===== src/rtl/utils_pkg.sv =====
// Shared request/response payloads and requester IDs for the memory arbiter.
package utils_pkg;

  localparam int unsigned ADDR_W = 32;
  localparam int unsigned DATA_W = 32;
  localparam int unsigned BE_W   = 4;

  typedef enum logic {
    ARB_ID_FETCH = 1'b0,
    ARB_ID_LSU   = 1'b1
  } arb_id_t;

  typedef struct packed {
    logic              valid;
    logic [ADDR_W-1:0] addr;
    logic              we;
    logic [DATA_W-1:0] wdata;
    logic [BE_W-1:0]   be;
  } s_arb_req_t;

  typedef struct packed {
    logic              valid;
    logic [DATA_W-1:0] rdata;
    logic              err;
  } s_arb_rsp_t;

  // Pointer width that never collapses to zero bits for a depth of 1.
  function automatic int unsigned ptr_width(int unsigned depth);
    return (depth <= 1) ? 1 : $clog2(depth);
  endfunction

endpackage


===== src/rtl/arb_id_fifo.sv =====
// In-order FIFO of requester IDs for accepted-but-unanswered memory requests.
module arb_id_fifo
  import utils_pkg::*;
#(
  parameter int unsigned DEPTH = 2
) (
  input  logic    clk,
  input  logic    rst,
  input  logic    push,
  input  arb_id_t push_id,
  input  logic    pop,
  output arb_id_t pop_id,
  output logic    full,
  output logic    empty
);

  localparam int unsigned PTR_W = ptr_width(DEPTH);
  localparam int unsigned CNT_W = $clog2(DEPTH + 1);

  arb_id_t            entries_q [DEPTH];
  logic [PTR_W-1:0]   wr_ptr_q;
  logic [PTR_W-1:0]   rd_ptr_q;
  logic [CNT_W-1:0]   count_q;
  logic               push_ok;
  logic               pop_ok;

  assign full    = (count_q == CNT_W'(DEPTH));
  assign empty   = (count_q == '0);
  assign pop_ok  = pop && !empty;
  // A pop in the same cycle frees the slot the push needs.
  assign push_ok = push && (!full || pop_ok);
  assign pop_id  = entries_q[rd_ptr_q];

  function automatic logic [PTR_W-1:0] ptr_inc(logic [PTR_W-1:0] ptr);
    return (ptr == PTR_W'(DEPTH - 1)) ? '0 : ptr + PTR_W'(1);
  endfunction

  always_ff @(posedge clk) begin
    if (push_ok) entries_q[wr_ptr_q] <= push_id;
  end

  always_ff @(posedge clk or negedge rst) begin
    if (!rst) begin
      wr_ptr_q <= '0;
      rd_ptr_q <= '0;
      count_q  <= '0;
    end else begin
      if (push_ok) wr_ptr_q <= ptr_inc(wr_ptr_q);
      if (pop_ok)  rd_ptr_q <= ptr_inc(rd_ptr_q);
      case ({push_ok, pop_ok})
        2'b10:   count_q <= count_q + CNT_W'(1);
        2'b01:   count_q <= count_q - CNT_W'(1);
        default: count_q <= count_q;
      endcase
    end
  end

endmodule


===== src/rtl/mem_arbiter.sv =====
// Two-requester (fetch/LSU) arbiter for a single memory port with in-order response routing.
// Optional fetch anti-starvation promotion enabled by defining MEM_ARB_FAIRNESS_EN.
module mem_arbiter
  import utils_pkg::*;
#(
  parameter int unsigned MAX_OUTSTANDING = 2,
  parameter int unsigned STARVE_LIMIT    = 4
) (
  input  logic       clk,
  input  logic       rst,
  input  s_arb_req_t fetch_req_i,
  output logic       fetch_ready_o,
  input  s_arb_req_t lsu_req_i,
  output logic       lsu_ready_o,
  output s_arb_req_t mem_req_o,
  input  logic       mem_ready_i,
  input  s_arb_rsp_t mem_rsp_i,
  output s_arb_rsp_t fetch_rsp_o,
  output s_arb_rsp_t lsu_rsp_o
);

  localparam int unsigned CNT_W = $clog2(MAX_OUTSTANDING + 1);

  localparam logic [1:0] ST_IDLE       = 2'd0;
  localparam logic [1:0] ST_LOCK_FETCH = 2'd1;
  localparam logic [1:0] ST_LOCK_LSU   = 2'd2;

  logic [1:0]       state_q, state_d;
  logic [CNT_W-1:0] outstanding_q;
  logic             gnt_valid;
  arb_id_t          gnt_id;
  logic             offer;
  logic             accept;
  logic             slot_avail;
  logic             rsp_pop;
  logic             promote_fetch;
  arb_id_t          fifo_pop_id;
  logic             fifo_full;
  logic             fifo_empty;

  // Responses with nothing outstanding are dropped, never routed.
  assign rsp_pop    = mem_rsp_i.valid && !fifo_empty;
  assign slot_avail = rst && ((!fifo_full && (outstanding_q < CNT_W'(MAX_OUTSTANDING))) || rsp_pop);

`ifdef MEM_ARB_FAIRNESS_EN
  localparam int unsigned STARVE_W = $clog2(STARVE_LIMIT + 1);
  logic [STARVE_W-1:0] starve_q;
  logic                fetch_accept;

  assign fetch_accept  = accept && (gnt_id == ARB_ID_FETCH);
  assign promote_fetch = (starve_q >= STARVE_W'(STARVE_LIMIT));

  // Saturating count of cycles fetch waited without being accepted.
  always_ff @(posedge clk or negedge rst) begin
    if (!rst) begin
      starve_q <= '0;
    end else if (fetch_accept) begin
      starve_q <= '0;
    end else if (fetch_req_i.valid && (starve_q < STARVE_W'(STARVE_LIMIT))) begin
      starve_q <= starve_q + STARVE_W'(1);
    end
  end
`else
  assign promote_fetch = 1'b0;
`endif

  always_ff @(posedge clk or negedge rst) begin
    if (!rst) state_q <= ST_IDLE;
    else      state_q <= state_d;
  end

  // Arbitration, request mux, ready generation and lock next-state.
  always_comb begin
    gnt_valid     = 1'b0;
    gnt_id        = ARB_ID_FETCH;
    offer         = 1'b0;
    accept        = 1'b0;
    mem_req_o     = '0;
    fetch_ready_o = 1'b0;
    lsu_ready_o   = 1'b0;
    state_d       = ST_IDLE;

    if ((state_q == ST_LOCK_FETCH) && fetch_req_i.valid) begin
      gnt_valid = 1'b1;
      gnt_id    = ARB_ID_FETCH;
    end else if ((state_q == ST_LOCK_LSU) && lsu_req_i.valid) begin
      gnt_valid = 1'b1;
      gnt_id    = ARB_ID_LSU;
    end else if (promote_fetch && fetch_req_i.valid) begin
      gnt_valid = 1'b1;
      gnt_id    = ARB_ID_FETCH;
    end else if (lsu_req_i.valid) begin
      gnt_valid = 1'b1;
      gnt_id    = ARB_ID_LSU;
    end else if (fetch_req_i.valid) begin
      gnt_valid = 1'b1;
      gnt_id    = ARB_ID_FETCH;
    end

    offer  = gnt_valid && slot_avail;
    accept = offer && mem_ready_i;

    if (offer) mem_req_o = (gnt_id == ARB_ID_LSU) ? lsu_req_i : fetch_req_i;
    fetch_ready_o = accept && (gnt_id == ARB_ID_FETCH);
    lsu_ready_o   = accept && (gnt_id == ARB_ID_LSU);

    // An offered-but-refused request owns the port until taken or withdrawn.
    if (offer && !mem_ready_i) begin
      state_d = (gnt_id == ARB_ID_LSU) ? ST_LOCK_LSU : ST_LOCK_FETCH;
    end else if (!accept) begin
      case (state_q)
        ST_LOCK_FETCH: state_d = fetch_req_i.valid ? ST_LOCK_FETCH : ST_IDLE;
        ST_LOCK_LSU:   state_d = lsu_req_i.valid ? ST_LOCK_LSU : ST_IDLE;
        default:       state_d = ST_IDLE;
      endcase
    end
  end

  always_ff @(posedge clk or negedge rst) begin
    if (!rst) begin
      outstanding_q <= '0;
    end else begin
      case ({accept, rsp_pop})
        2'b10:   outstanding_q <= outstanding_q + CNT_W'(1);
        2'b01:   outstanding_q <= outstanding_q - CNT_W'(1);
        default: outstanding_q <= outstanding_q;
      endcase
    end
  end

  arb_id_fifo #(
    .DEPTH (MAX_OUTSTANDING)
  ) u_id_fifo (
    .clk     (clk),
    .rst     (rst),
    .push    (accept),
    .push_id (gnt_id),
    .pop     (rsp_pop),
    .pop_id  (fifo_pop_id),
    .full    (fifo_full),
    .empty   (fifo_empty)
  );

  // Data is shared by both sides; only the owner of the oldest request sees valid.
  always_comb begin
    fetch_rsp_o = '0;
    lsu_rsp_o   = '0;
    if (rsp_pop) begin
      fetch_rsp_o.rdata = mem_rsp_i.rdata;
      fetch_rsp_o.err   = mem_rsp_i.err;
      lsu_rsp_o.rdata   = mem_rsp_i.rdata;
      lsu_rsp_o.err     = mem_rsp_i.err;
      fetch_rsp_o.valid = (fifo_pop_id == ARB_ID_FETCH);
      lsu_rsp_o.valid   = (fifo_pop_id == ARB_ID_LSU);
    end
  end

endmodule


===== config.mk =====
export PLATFORM = ihp-sg13g2
export DESIGN_NAME = mem_arbiter
export DESIGN_NICKNAME = d
export VERILOG_FILES = /design/src/rtl/utils_pkg.sv /design/src/rtl/arb_id_fifo.sv /design/src/rtl/mem_arbiter.sv
export SDC_FILE = /design/constraint.sdc
export NUM_CORES = 1
export LEC_CHECK = 0
export BUFFER_PORTS_ARGS = -buffer_cell sg13g2_buf_2
export CORE_MARGIN = 20
export CORE_UTILIZATION = 32
export CTS_CLUSTER_SIZE = 5
export DETAILED_ROUTE_END_ITERATION = 10
export GPL_ROUTABILITY_DRIVEN = 0
export GPL_TIMING_DRIVEN = 1
export MAX_ROUTING_LAYER = Metal4
export PLACE_DENSITY = 0.77
export SLEW_MARGIN = 20
export SYNTH_ARGS = -nofsm -noshare
export SYNTH_HDL_FRONTEND = slang
export SYNTH_SLANG_ARGS = --single-unit

===== constraint.sdc =====
create_clock -name clk -period 1.4 [get_ports clk]
set_input_delay 0.07 -clock clk [delete_from_list [all_inputs] [get_ports clk]]
set_output_delay 0.07 -clock clk [all_outputs]
set_load 0.01 [all_outputs]

; Word level (Yosys, flattened, before mapping)
; Memory sizes are Yosys's and may differ from the RTL's.
; Index checks and enable logic that the tools add are counted.
[classes]
addsub = 6
order_cmp = 1
n_eq_ne = 7
n_mux = 23
bitwise = 2
reduce_logical = 20
[ops]
columns = operator, count
row1 = $mux 70, 2
row2 = $mux 34, 2
row3 = $logic_and 1x1->1, 12
row4 = $mux 1, 12
row5 = $pmux 2 s2, 3
row6 = $eq 2x2->1 const B, 4
row7 = $mux 2, 4
row8 = $eq 2x1->1 const B, 3
row9 = $add 2x1->2 const B, 2
row10 = $reduce_bool 2->1, 2
row11 = $sub 2x1->2 const B, 2
row12 = $logic_not 1->1, 3
row13 = $add 1x1->1 const B, 2
row14 = $logic_not 2->1, 1
row15 = $logic_or 1x1->1, 2
row16 = $lt 2x2->1 const B, 1
row17 = $not 1->1, 2
[word_totals]
reg_bits = 8
mem_bits_rw = 2
out_inout_bits = 140
n_memories = 1
[mem_list]
columns = memory, words, word_bits, rd, rd_ports_with_merged_regs, write_ports, line
row1 = u_id_fifo.entries_q, 2, 1, 1, 0, 1, arb_id_fifo.sv:20  ; arb_id_t entries_q [DEPTH];

; Depth between registers and ports, before layout
; Gate-level depths: netlist of run 1.
[depth]
ltp_word = 10
depth_mapped = 7
depth_no_buf = 4

; Cells and area by module
; Synthesis of run 1 repeated with hierarchy kept, for this count alone.
[unflattened]
hier_cells = 303
hier_area_um2 = 3281.4
[by_module_without_submodules]
columns = mod, n_inst, cells_per_inst, area_each_um2
row1 = mem_arbiter, 1, 271, 2706.3
row2 = arb_id_fifo, 1, 32, 575.1

; Least setup slack after synthesis of run 1
; No wires, ideal clock.
[synth_path]
path_kind = reg-to-output
from = register u_id_fifo.count_q[1]
to = output mem_req_o[44] (netlist name)
arrival_ns = 0.842
setup_slack_ns = 0.488
path_stages_with_launch = 8
path_cell_list = dfrbpq_1 -> or2_1 -> nand3_1 -> buf_2 -> nand3_1 -> buf_4 -> buf_8 -> a21oi_1
[synth_rtl]
columns = element, line
row1 = "start, declared", arb_id_fifo.sv:23  ; logic [CNT_W-1:0] count_q;
row2 = "start signal, assigned", arb_id_fifo.sv:51  ; 2'b10: count_q <= count_q + CNT_W'(1);
row3 = "start signal, assigned", arb_id_fifo.sv:52  ; 2'b01: count_q <= count_q - CNT_W'(1);
row4 = "start signal, assigned", arb_id_fifo.sv:53  ; default: count_q <= count_q;
row5 = "end, declared", mem_arbiter.sv:15  ; output s_arb_req_t mem_req_o,

==> results summary, run 1 <==
The flow ran to the end, and the final reports show no timing, DRC or antenna violations. The portion of the post-synthesis area used by sequential elements is 13.1%. The cell area after placement came out at 6400 um^2.

Once detail routing completed, the nets flagged for antenna violations numbered 0. The cell with the most instances after synthesis is sg13g2_nand2_1. The measured slew at the worst slew-check pin came out at between 0.3 and 0.4 ns.

The worst register-to-register path ends at u_id_fifo.count_q[0]. The clock insertion delay at the later pin of the skew report is about 0.16 ns. The buffer type at the clock tree root is sg13g2_buf_4. The total negative slack for setup checks is 0 ns. TritonCTS built the clock tree. The number of detailed-route iterations in the first pass is 5.

The die is between 100 and 150 um wide. The total die area came out at 21,900 um^2. The critical path starts at u_id_fifo.count_q[1]. The remaining max-slew budget at the tightest pin came out at 85.7%. The DRC violation total after the first TritonRoute iteration is around 210.

The number of global-route vias before repair was ~3,500. The number of distinct library cell variants in the gate-level netlist after synthesis is 29. After the last flow step, the layout net total stands at about 870. The via count came out at approximately 3,500. For this design the ratio of total power to cell area is approximately 370 nW/um^2. The leakage dissipation is approximately 320 nW.

The slack of the worst reg-to-reg path is 0.27 ns. The residual DRC count came out at 0. The initial cell density of the core came out at around 34%.

The inserted tap cell count is 0. The post-layout minimum cycle time came out at about 1.3 ns. The setup skew after layout is around 0.00042 ns. The total count of hold-check failures in the final report is 0.

The detailed-route vias per instance is between 5 and 6. The count of H-tree levels built during CTS came out at 1. The total length of routed wires came out at between 15,000 and 20,000 um. The synthesized area per cell is 9.83 um^2. Synthesis inferred 10 register bits. In this run the critical register-to-register path is launched from u_id_fifo.count_q[1]. After synthesis, the largest area contributor takes up between 20 and 30% of total cell area. The number of hold-repair buffers added at the cts stage came out at 0. At the worst endpoint, the arrival time is around 1.2 ns. The number of violations of the max-capacitance limit came out at 0. The worst-path maximum fanout is 8.

Among all flip-flop cells after synthesis, the most frequent one is sg13g2_dfrbpq_1. After technology mapping, the gate count stands at roughly 380. The cell area that synthesis handed to floorplanning was about 3700 um^2.

The number of cells traversed by the worst register-to-register path came out at 5. The placeable core region came out at approximately 11,000 um^2. The worst voltage drop across the vdd grid came out at between 6 and 7 mV. The maximum clock insertion buffer count came out at 2. Clock-pin slew was measured on the worst setup and hold paths at roughly 0.040 ns. The antenna diode count is 0. Summing all non-filler instances in the final layout gives an area of roughly 6500 um^2. The number of placement rows is 27. The type of element capturing the critical path is a primary output. The floorplan die height is between 100 and 150 um. The fraction of final layout cells sized beyond drive strength 1 came out at 51.3%. Summed over all nets, the half-perimeter wirelength after detailed placement is 17,400 um. between 300 and 400 I/O pins were placed.

The smallest setup slack after layout came out at 0.104 ns. The final setup violation count is 0. The overall power of the completed layout is 0.00241 W. The final period utilization came out at ~90%. The remaining global-route overflow is 0.

The fmax is 771 MHz. The clock net sink count is 10. For this run, the number of Yosys warnings is 1. Across every metal layer, demand over resource in global routing totals approximately 15%. The largest area contributor in the netlist is sg13g2_nand2_1. The type of the tightest min-delay check is primary input to flop. The first global-routing pass estimated ~26,000 um of wire.

The detailed-route wire length per cell came out at ~28 um. The number of fill cells came out at just under 700. In this run the worst setup path terminates at mem_req_o[41].

The commonest cells after synthesis are 144 x sg13g2_nand2_1, 60 x sg13g2_a21oi_1, 52 x sg13g2_buf_1. The layout-stage area growth over the synthesis result is 74.1%. Setup repair after global routing left no endpoint under its margin. The initial antenna violation count is 0. Clock tree synthesis inserted a total of 3 buffers. The final count of pins violating max slew is 0. The max-fanout violation count is 0. The required time at the endpoint of the critical path came out at about 1.3 ns. Before CTS, the worst setup slack after placement is 0.159 ns. After synthesis, the cell types taking the most area are sg13g2_nand2_1 28%, sg13g2_a21oi_1 15%, sg13g2_dfrbpq_1 13%, sg13g2_buf_1 10%, sg13g2_and2_1 8.5%. The final core utilization came out at about three fifths.

The critical path is of the flop to primary output type. The count of input and output buffers is 316. The pin count of the biggest net entering global routing is 9. The worst setup path is launched from a flop.
## kinds of logic after synthesis
| group | after synthesis | share of synthesized area [%] |
|---|---|---|
| XOR/XNOR | 2 | 0.779 |
| flip-flops | 10 | 13.1 |
| other | 1 | 0.195 |
| buffers and inverters | 70 | 16.9 |
| AO/OA/AOI/OAI | 79 | 21.1 |
| AND/OR/NAND/NOR | 214 | 46.4 |
| multiplexers | 3 | 1.46 |
## critical path: stages, from the launching register on
cell             delay [ns]
sg13g2_dfrbpq_1        0.23
sg13g2_or2_1           0.13
sg13g2_nand3_1         0.06
sg13g2_nand3_1         0.11
sg13g2_buf_4           0.11
sg13g2_buf_2           0.11
sg13g2_buf_2           0.12
sg13g2_a21oi_1         0.09
sg13g2_buf_2           0.11
## sequential cells by signal (all words and copies together) (netlist names)
signal               flops
u_id_fifo.rd_ptr_q       1
u_id_fifo.count_q        2
u_id_fifo.entries_q      2
state_q                  2
u_id_fifo.wr_ptr_q       1
outstanding_q            2
## power by group
group	switching (W)	total, W	internal [W]
clock	0.0000559	0.000135	0.0000784
combinational	0.000874	0.00166	0.000790
sequential	0.0000645	0.000607	0.000542
total	0.000994	0.00241	0.00141
## layout make-up
| class | count | area, um^2 | area share, % |
|---|---|---|---|
| Sequential cell | 10 | 490 | 7.55 |
| Tie cell | 2 | 14.5 | 0.224 |
| Inverter | 5 | 29.0 | 0.447 |
| Multi-Input combinational cell | 298 | 2610 | 40.3 |
| Clock buffer | 3 | 43.5 | 0.671 |
| Timing Repair Buffer | 368 | 3300 | 50.8 |
## through the flow
stage	hold WS (ns)	std cells
6_report	0.0650	686
5_1_grt	0.0634	686
4_1_cts	0.0640	686
3_5_place_dp	0.241	681
3_3_place_gp	0.236	681
2_1_floorplan	0.150	380
## worst min path at each step
stage	slack [ns]	cells after the start	from	end
floorplan	0.15	1	mem_ready_i	state_q[0]
global placement	0.24	2	mem_ready_i	state_q[0]
detailed placement	0.24	2	mem_ready_i	state_q[0]
CTS	0.06	2	mem_ready_i	state_q[0]
global route	0.06	2	mem_ready_i	state_q[0]
finish	0.07	2	mem_ready_i	state_q[0]
## per-layer routing
| layer | share of wire [%] | track usage, % | wire (um) |
|---|---|---|---|
| Metal5 | 0 | - | 0 |
| Metal4 | 4.5 | 0.171 | 863 |
| Metal3 | 40 | 15.8 | 7540 |
| Metal2 | 56 | 30.4 | 10700 |
## layout by cell type, fill, tap and decap left out, types with 2 or more instances in the layout
| cell type | instances |
|---|---|
| sg13g2_inv_1 | 4 |
| sg13g2_a21oi_1 | 59 |
| sg13g2_buf_4 | 5 |
| sg13g2_tiehi | 2 |
| sg13g2_nand4_1 | 4 |
| sg13g2_a21oi_2 | 11 |
| sg13g2_a22oi_1 | 4 |
| sg13g2_nand2b_1 | 4 |
| sg13g2_and2_1 | 34 |
| sg13g2_nand3_1 | 4 |
| sg13g2_or2_1 | 2 |
| sg13g2_nand2_1 | 143 |
| sg13g2_nor2_1 | 4 |
| sg13g2_mux2_1 | 3 |
| sg13g2_nand3b_1 | 8 |
| sg13g2_buf_1 | 36 |
| sg13g2_o21ai_1 | 3 |
| sg13g2_nor2b_1 | 3 |
| sg13g2_dfrbpq_1 | 10 |
| sg13g2_buf_2 | 329 |
| sg13g2_xnor2_1 | 2 |
## repair_timing
action,4_1_cts,5_1_grt
gates cloned,0,0
pin swaps,1,0
setup buffers,2,0
setup endpoints to repair,15,40
resized for setup,0,10
(Power assumes the default switching activity.)
==> run 2: changes to the inputs <==
==> constraint.sdc (replaced) <==
create_clock -name clk -period 1.3 [get_ports clk]
set_input_delay 0.065 -clock clk [delete_from_list [all_inputs] [get_ports clk]]
set_output_delay 0.065 -clock clk [all_outputs]
set_load 0.01 [all_outputs]
==> run 2 against run 1 <==
Compared with the run above: largest cell class unchanged; utilization is 1.2 points higher; clock-buffer cell count stayed put; combinational power is 13% higher; first-iteration DRC count is 5.7% higher; worst setup slack worse by 0.040 ns; largest power group unchanged; sequential cell count stayed put; clock skew is 0.0044 ns higher; die area stayed put; register-to-register slack worse by 0.04 ns; cell count is 0.87% higher; clock power is 16% higher; worst hold slack worse by 0.00064 ns.
==> results summary, run 2 (synthesis results as in run 1) <==
The run finished with clean final reports. The CTS tree is built. The fraction of final layout cells sized beyond drive strength 1 is 53.3% (+2.0 points). The wire length of the first global-routing pass was 26,300 um (-0.41%). The worst voltage drop across the vdd grid is 6.34 mV (+4.5%). The total count of hold-check failures in the final report was 0 (unchanged). The arrival time at the worst endpoint came out at 1.17 ns (-0.06 ns). The measured slew at the worst slew-check pin came out at 0.258 ns (-0.102 ns). The DRC violation total after the first TritonRoute iteration came out at 221 (+5.7%). The post-layout net count came out at 871 (+0.69%). The required time at the endpoint of the critical path is 1.24 ns (-0.09 ns). The count of pins on the block boundary is 317 (unchanged). The remaining number of nets flagged by the antenna check after routing came to 0 (unchanged). The count of input and output buffers came out at 316 (unchanged). The die extent in x is 148 um (unchanged). The tightest min-delay check is of the primary input to flop type. The layer with the highest usage after global routing is Metal2. The cell area after placement came out at 6430 um^2 (+0.43%). The worst register-to-register path begins at outstanding_q[1]. The final count of pins violating max slew is 0 (unchanged). The max-fanout violation count came to 0 (unchanged).

The most common cell after layout, fill and taps aside is sg13g2_buf_2. The summed area of non-filler cells in the final layout came out at 6620 um^2 (+2.0%). The signal on the critical path passes through nor2b_2 > nor2_2 > nand3_1 > buf_4 > buf_2 > buf_4 > a21oi_1 > buf_2. The count of H-tree levels built during CTS came out at 1 (unchanged).

The number of detailed-route iterations in the first pass came to 4 (-1). The clock insertion delay at the later pin of the skew report came out at 0.17 ns (about the same). The number of global-route vias before repair came to 3,382 (-2.7%).

The tree is rooted in a sg13g2_buf_4. The maximum clock insertion buffer count came out at 2 (unchanged). The global-route Metal4 utilization is 0% (-0.17 points).

The fmax is between 800 and 900 MHz. The antenna diode count came out at 0 (unchanged). The detailed-route wire length per cell is 28.0 um (+0.56%). The number of buffers and inverters on the critical path is 4 (unchanged). The startpoint of the worst hold path is mem_ready_i. Relative to the synthesized area, the layout overhead comes to 77.7%.

The inserted tap cell count is 0 (unchanged). The worst-path maximum fanout came to 7 (-1). The total die area is 21,900 um^2 (unchanged). The via count is 3,564 (+0.88%).

The power density of the placed cells is 405 nW/um^2 (+9.2%). The number of cells traversed by the worst register-to-register path is 5 (unchanged). The pin count of the biggest net entering global routing came to 9 (unchanged).

The remaining max-slew budget at the tightest pin came to 89.7% (+4.1 points). STA classifies the critical path endpoint as a primary output. The detailed-routing wirelength on Metal2 came to 11,200 um (+4.6%).

The clock net sink count is 10 (unchanged). The slowest stage of the critical path belongs to the cell sg13g2_dfrbpq_2. The floorplan die height is 148 um (unchanged).

The startpoint-to-endpoint class of the critical path is flop to primary output. The estimated wirelength of the detail-placed design is 17,400 um (+0.44%). The endpoint identified for the worst register-to-register timing path is outstanding_q[1]. The wire length on Metal4 came out at 686 um (-21%). The initial cell density of the core is 34.0% (unchanged). The placeable core region is 11,000 um^2 (unchanged). The number of placement rows is 27 (unchanged). The clock input transition at the sequential cells of the worst setup and hold paths came out at 0.04 ns (about the same). Broken down by cell family, the worst path's largest delay share belongs to buffers and inverters. The leakage dissipation came out at 313 nW (-1.4%). For hold timing, the worst endpoint is state_q[0]. The setup skew after layout is 0.00485 ns (+0.00443 ns). The number of cells traversed by the worst hold path came to 2 (unchanged). The slack of the worst reg-to-reg path came out at 0.23 ns (-0.04 ns).

The final setup violation count came to 0 (unchanged). The post-layout minimum cycle time came out at 1.24 ns. The total length of routed wires came out at 19,300 um (+1.4%). The final period utilization came out at around 95%. The highest cell delay on the worst timing path came out at 0.20 ns (-0.03 ns). The number of buffers inserted during clock tree synthesis came out at 3 (unchanged). The library cells used most frequently in the layout, excluding fill and tap cells, are 333 x sg13g2_buf_2, 143 x sg13g2_nand2_1, 58 x sg13g2_a21oi_1. The Metal2 usage in global routing came to 31.1% (+0.68 points).

The global-route track usage on Metal3 is 14.9% (-0.86 points). The global router's overall resource usage came out at 15.3% (-0.19 points). The initial antenna violation count is 0 (unchanged). The Metal3 wire length came to 7500 um (-0.52%).

The final core utilization came to 60.4% (+1.2 points). The residual DRC count is 0 (unchanged). The remaining global-route overflow is 0 (unchanged). The number of violations of the max-capacitance limit came to 0 (unchanged). The detailed-route vias per instance came out at 5.15 (about the same). The worst setup path is launched from a flop.
[run 2: routing by layer]
layer   part of all wire (%)  up-vias
Metal1                     -     1818
Metal2                    58     1632
Metal3                    39      114
Metal4                   3.5        0
Metal5                     0        -
[run 2: area by class of cell]
type / instances / area (um^2)
clock buffer: 3 / 43.5
fill: 686 / 4350
inverter: 5 / 29.0
multi-input combinational: 298 / 2620
sequential: 10 / 497
tie: 2 / 14.5
timing repair buffer: 374 / 3420
[run 2: how the worst max path moves through the flow]
stage | cells after the start | endpoint | start
floorplan | 7 | mem_req_o[44] | u_id_fifo.count_q[1]
global placement | 7 | mem_req_o[29] | outstanding_q[1]
detailed placement | 7 | mem_req_o[0] | outstanding_q[1]
CTS | 8 | mem_req_o[59] | outstanding_q[1]
global route | 8 | mem_req_o[60] | u_id_fifo.count_q[1]
finish | 8 | mem_req_o[60] | outstanding_q[1]
[run 2: report_power, final]
part	total (W)	switching (W)	internal [W]
Clock	0.000156	0.0000714	0.0000848
Sequential	0.000658	0.0000675	0.000590
Combinational	0.00187	0.000960	0.000906
Total	0.00268	0.00110	0.00158
[run 2: timing repair]
action / 4_1_cts / 5_1_grt
setup buffers: 1 / 3
pin swaps: 1 / 3
setup endpoints to repair: 53 / 66
endpoints found under the hold margin: 0 / 0
resized for setup: 6 / 31
hold buffers: 0 / 0
[run 2: per-stage QoR]
step,std cells,power (W),TNS (ns),hold WS (ns),setup slack [ns]
final,692,0.00268,0,0.0644,0.0642
after global routing,692,0.00285,-0.0213,0.0669,-0.00612
after CTS,689,0.00261,0,0.0566,0.00128
after detailed placement,685,0.00242,0,0.236,0.0842
after global placement,685,0.00238,0,0.232,0.166
after floorplan,380,0.00167,0,0.145,0.393
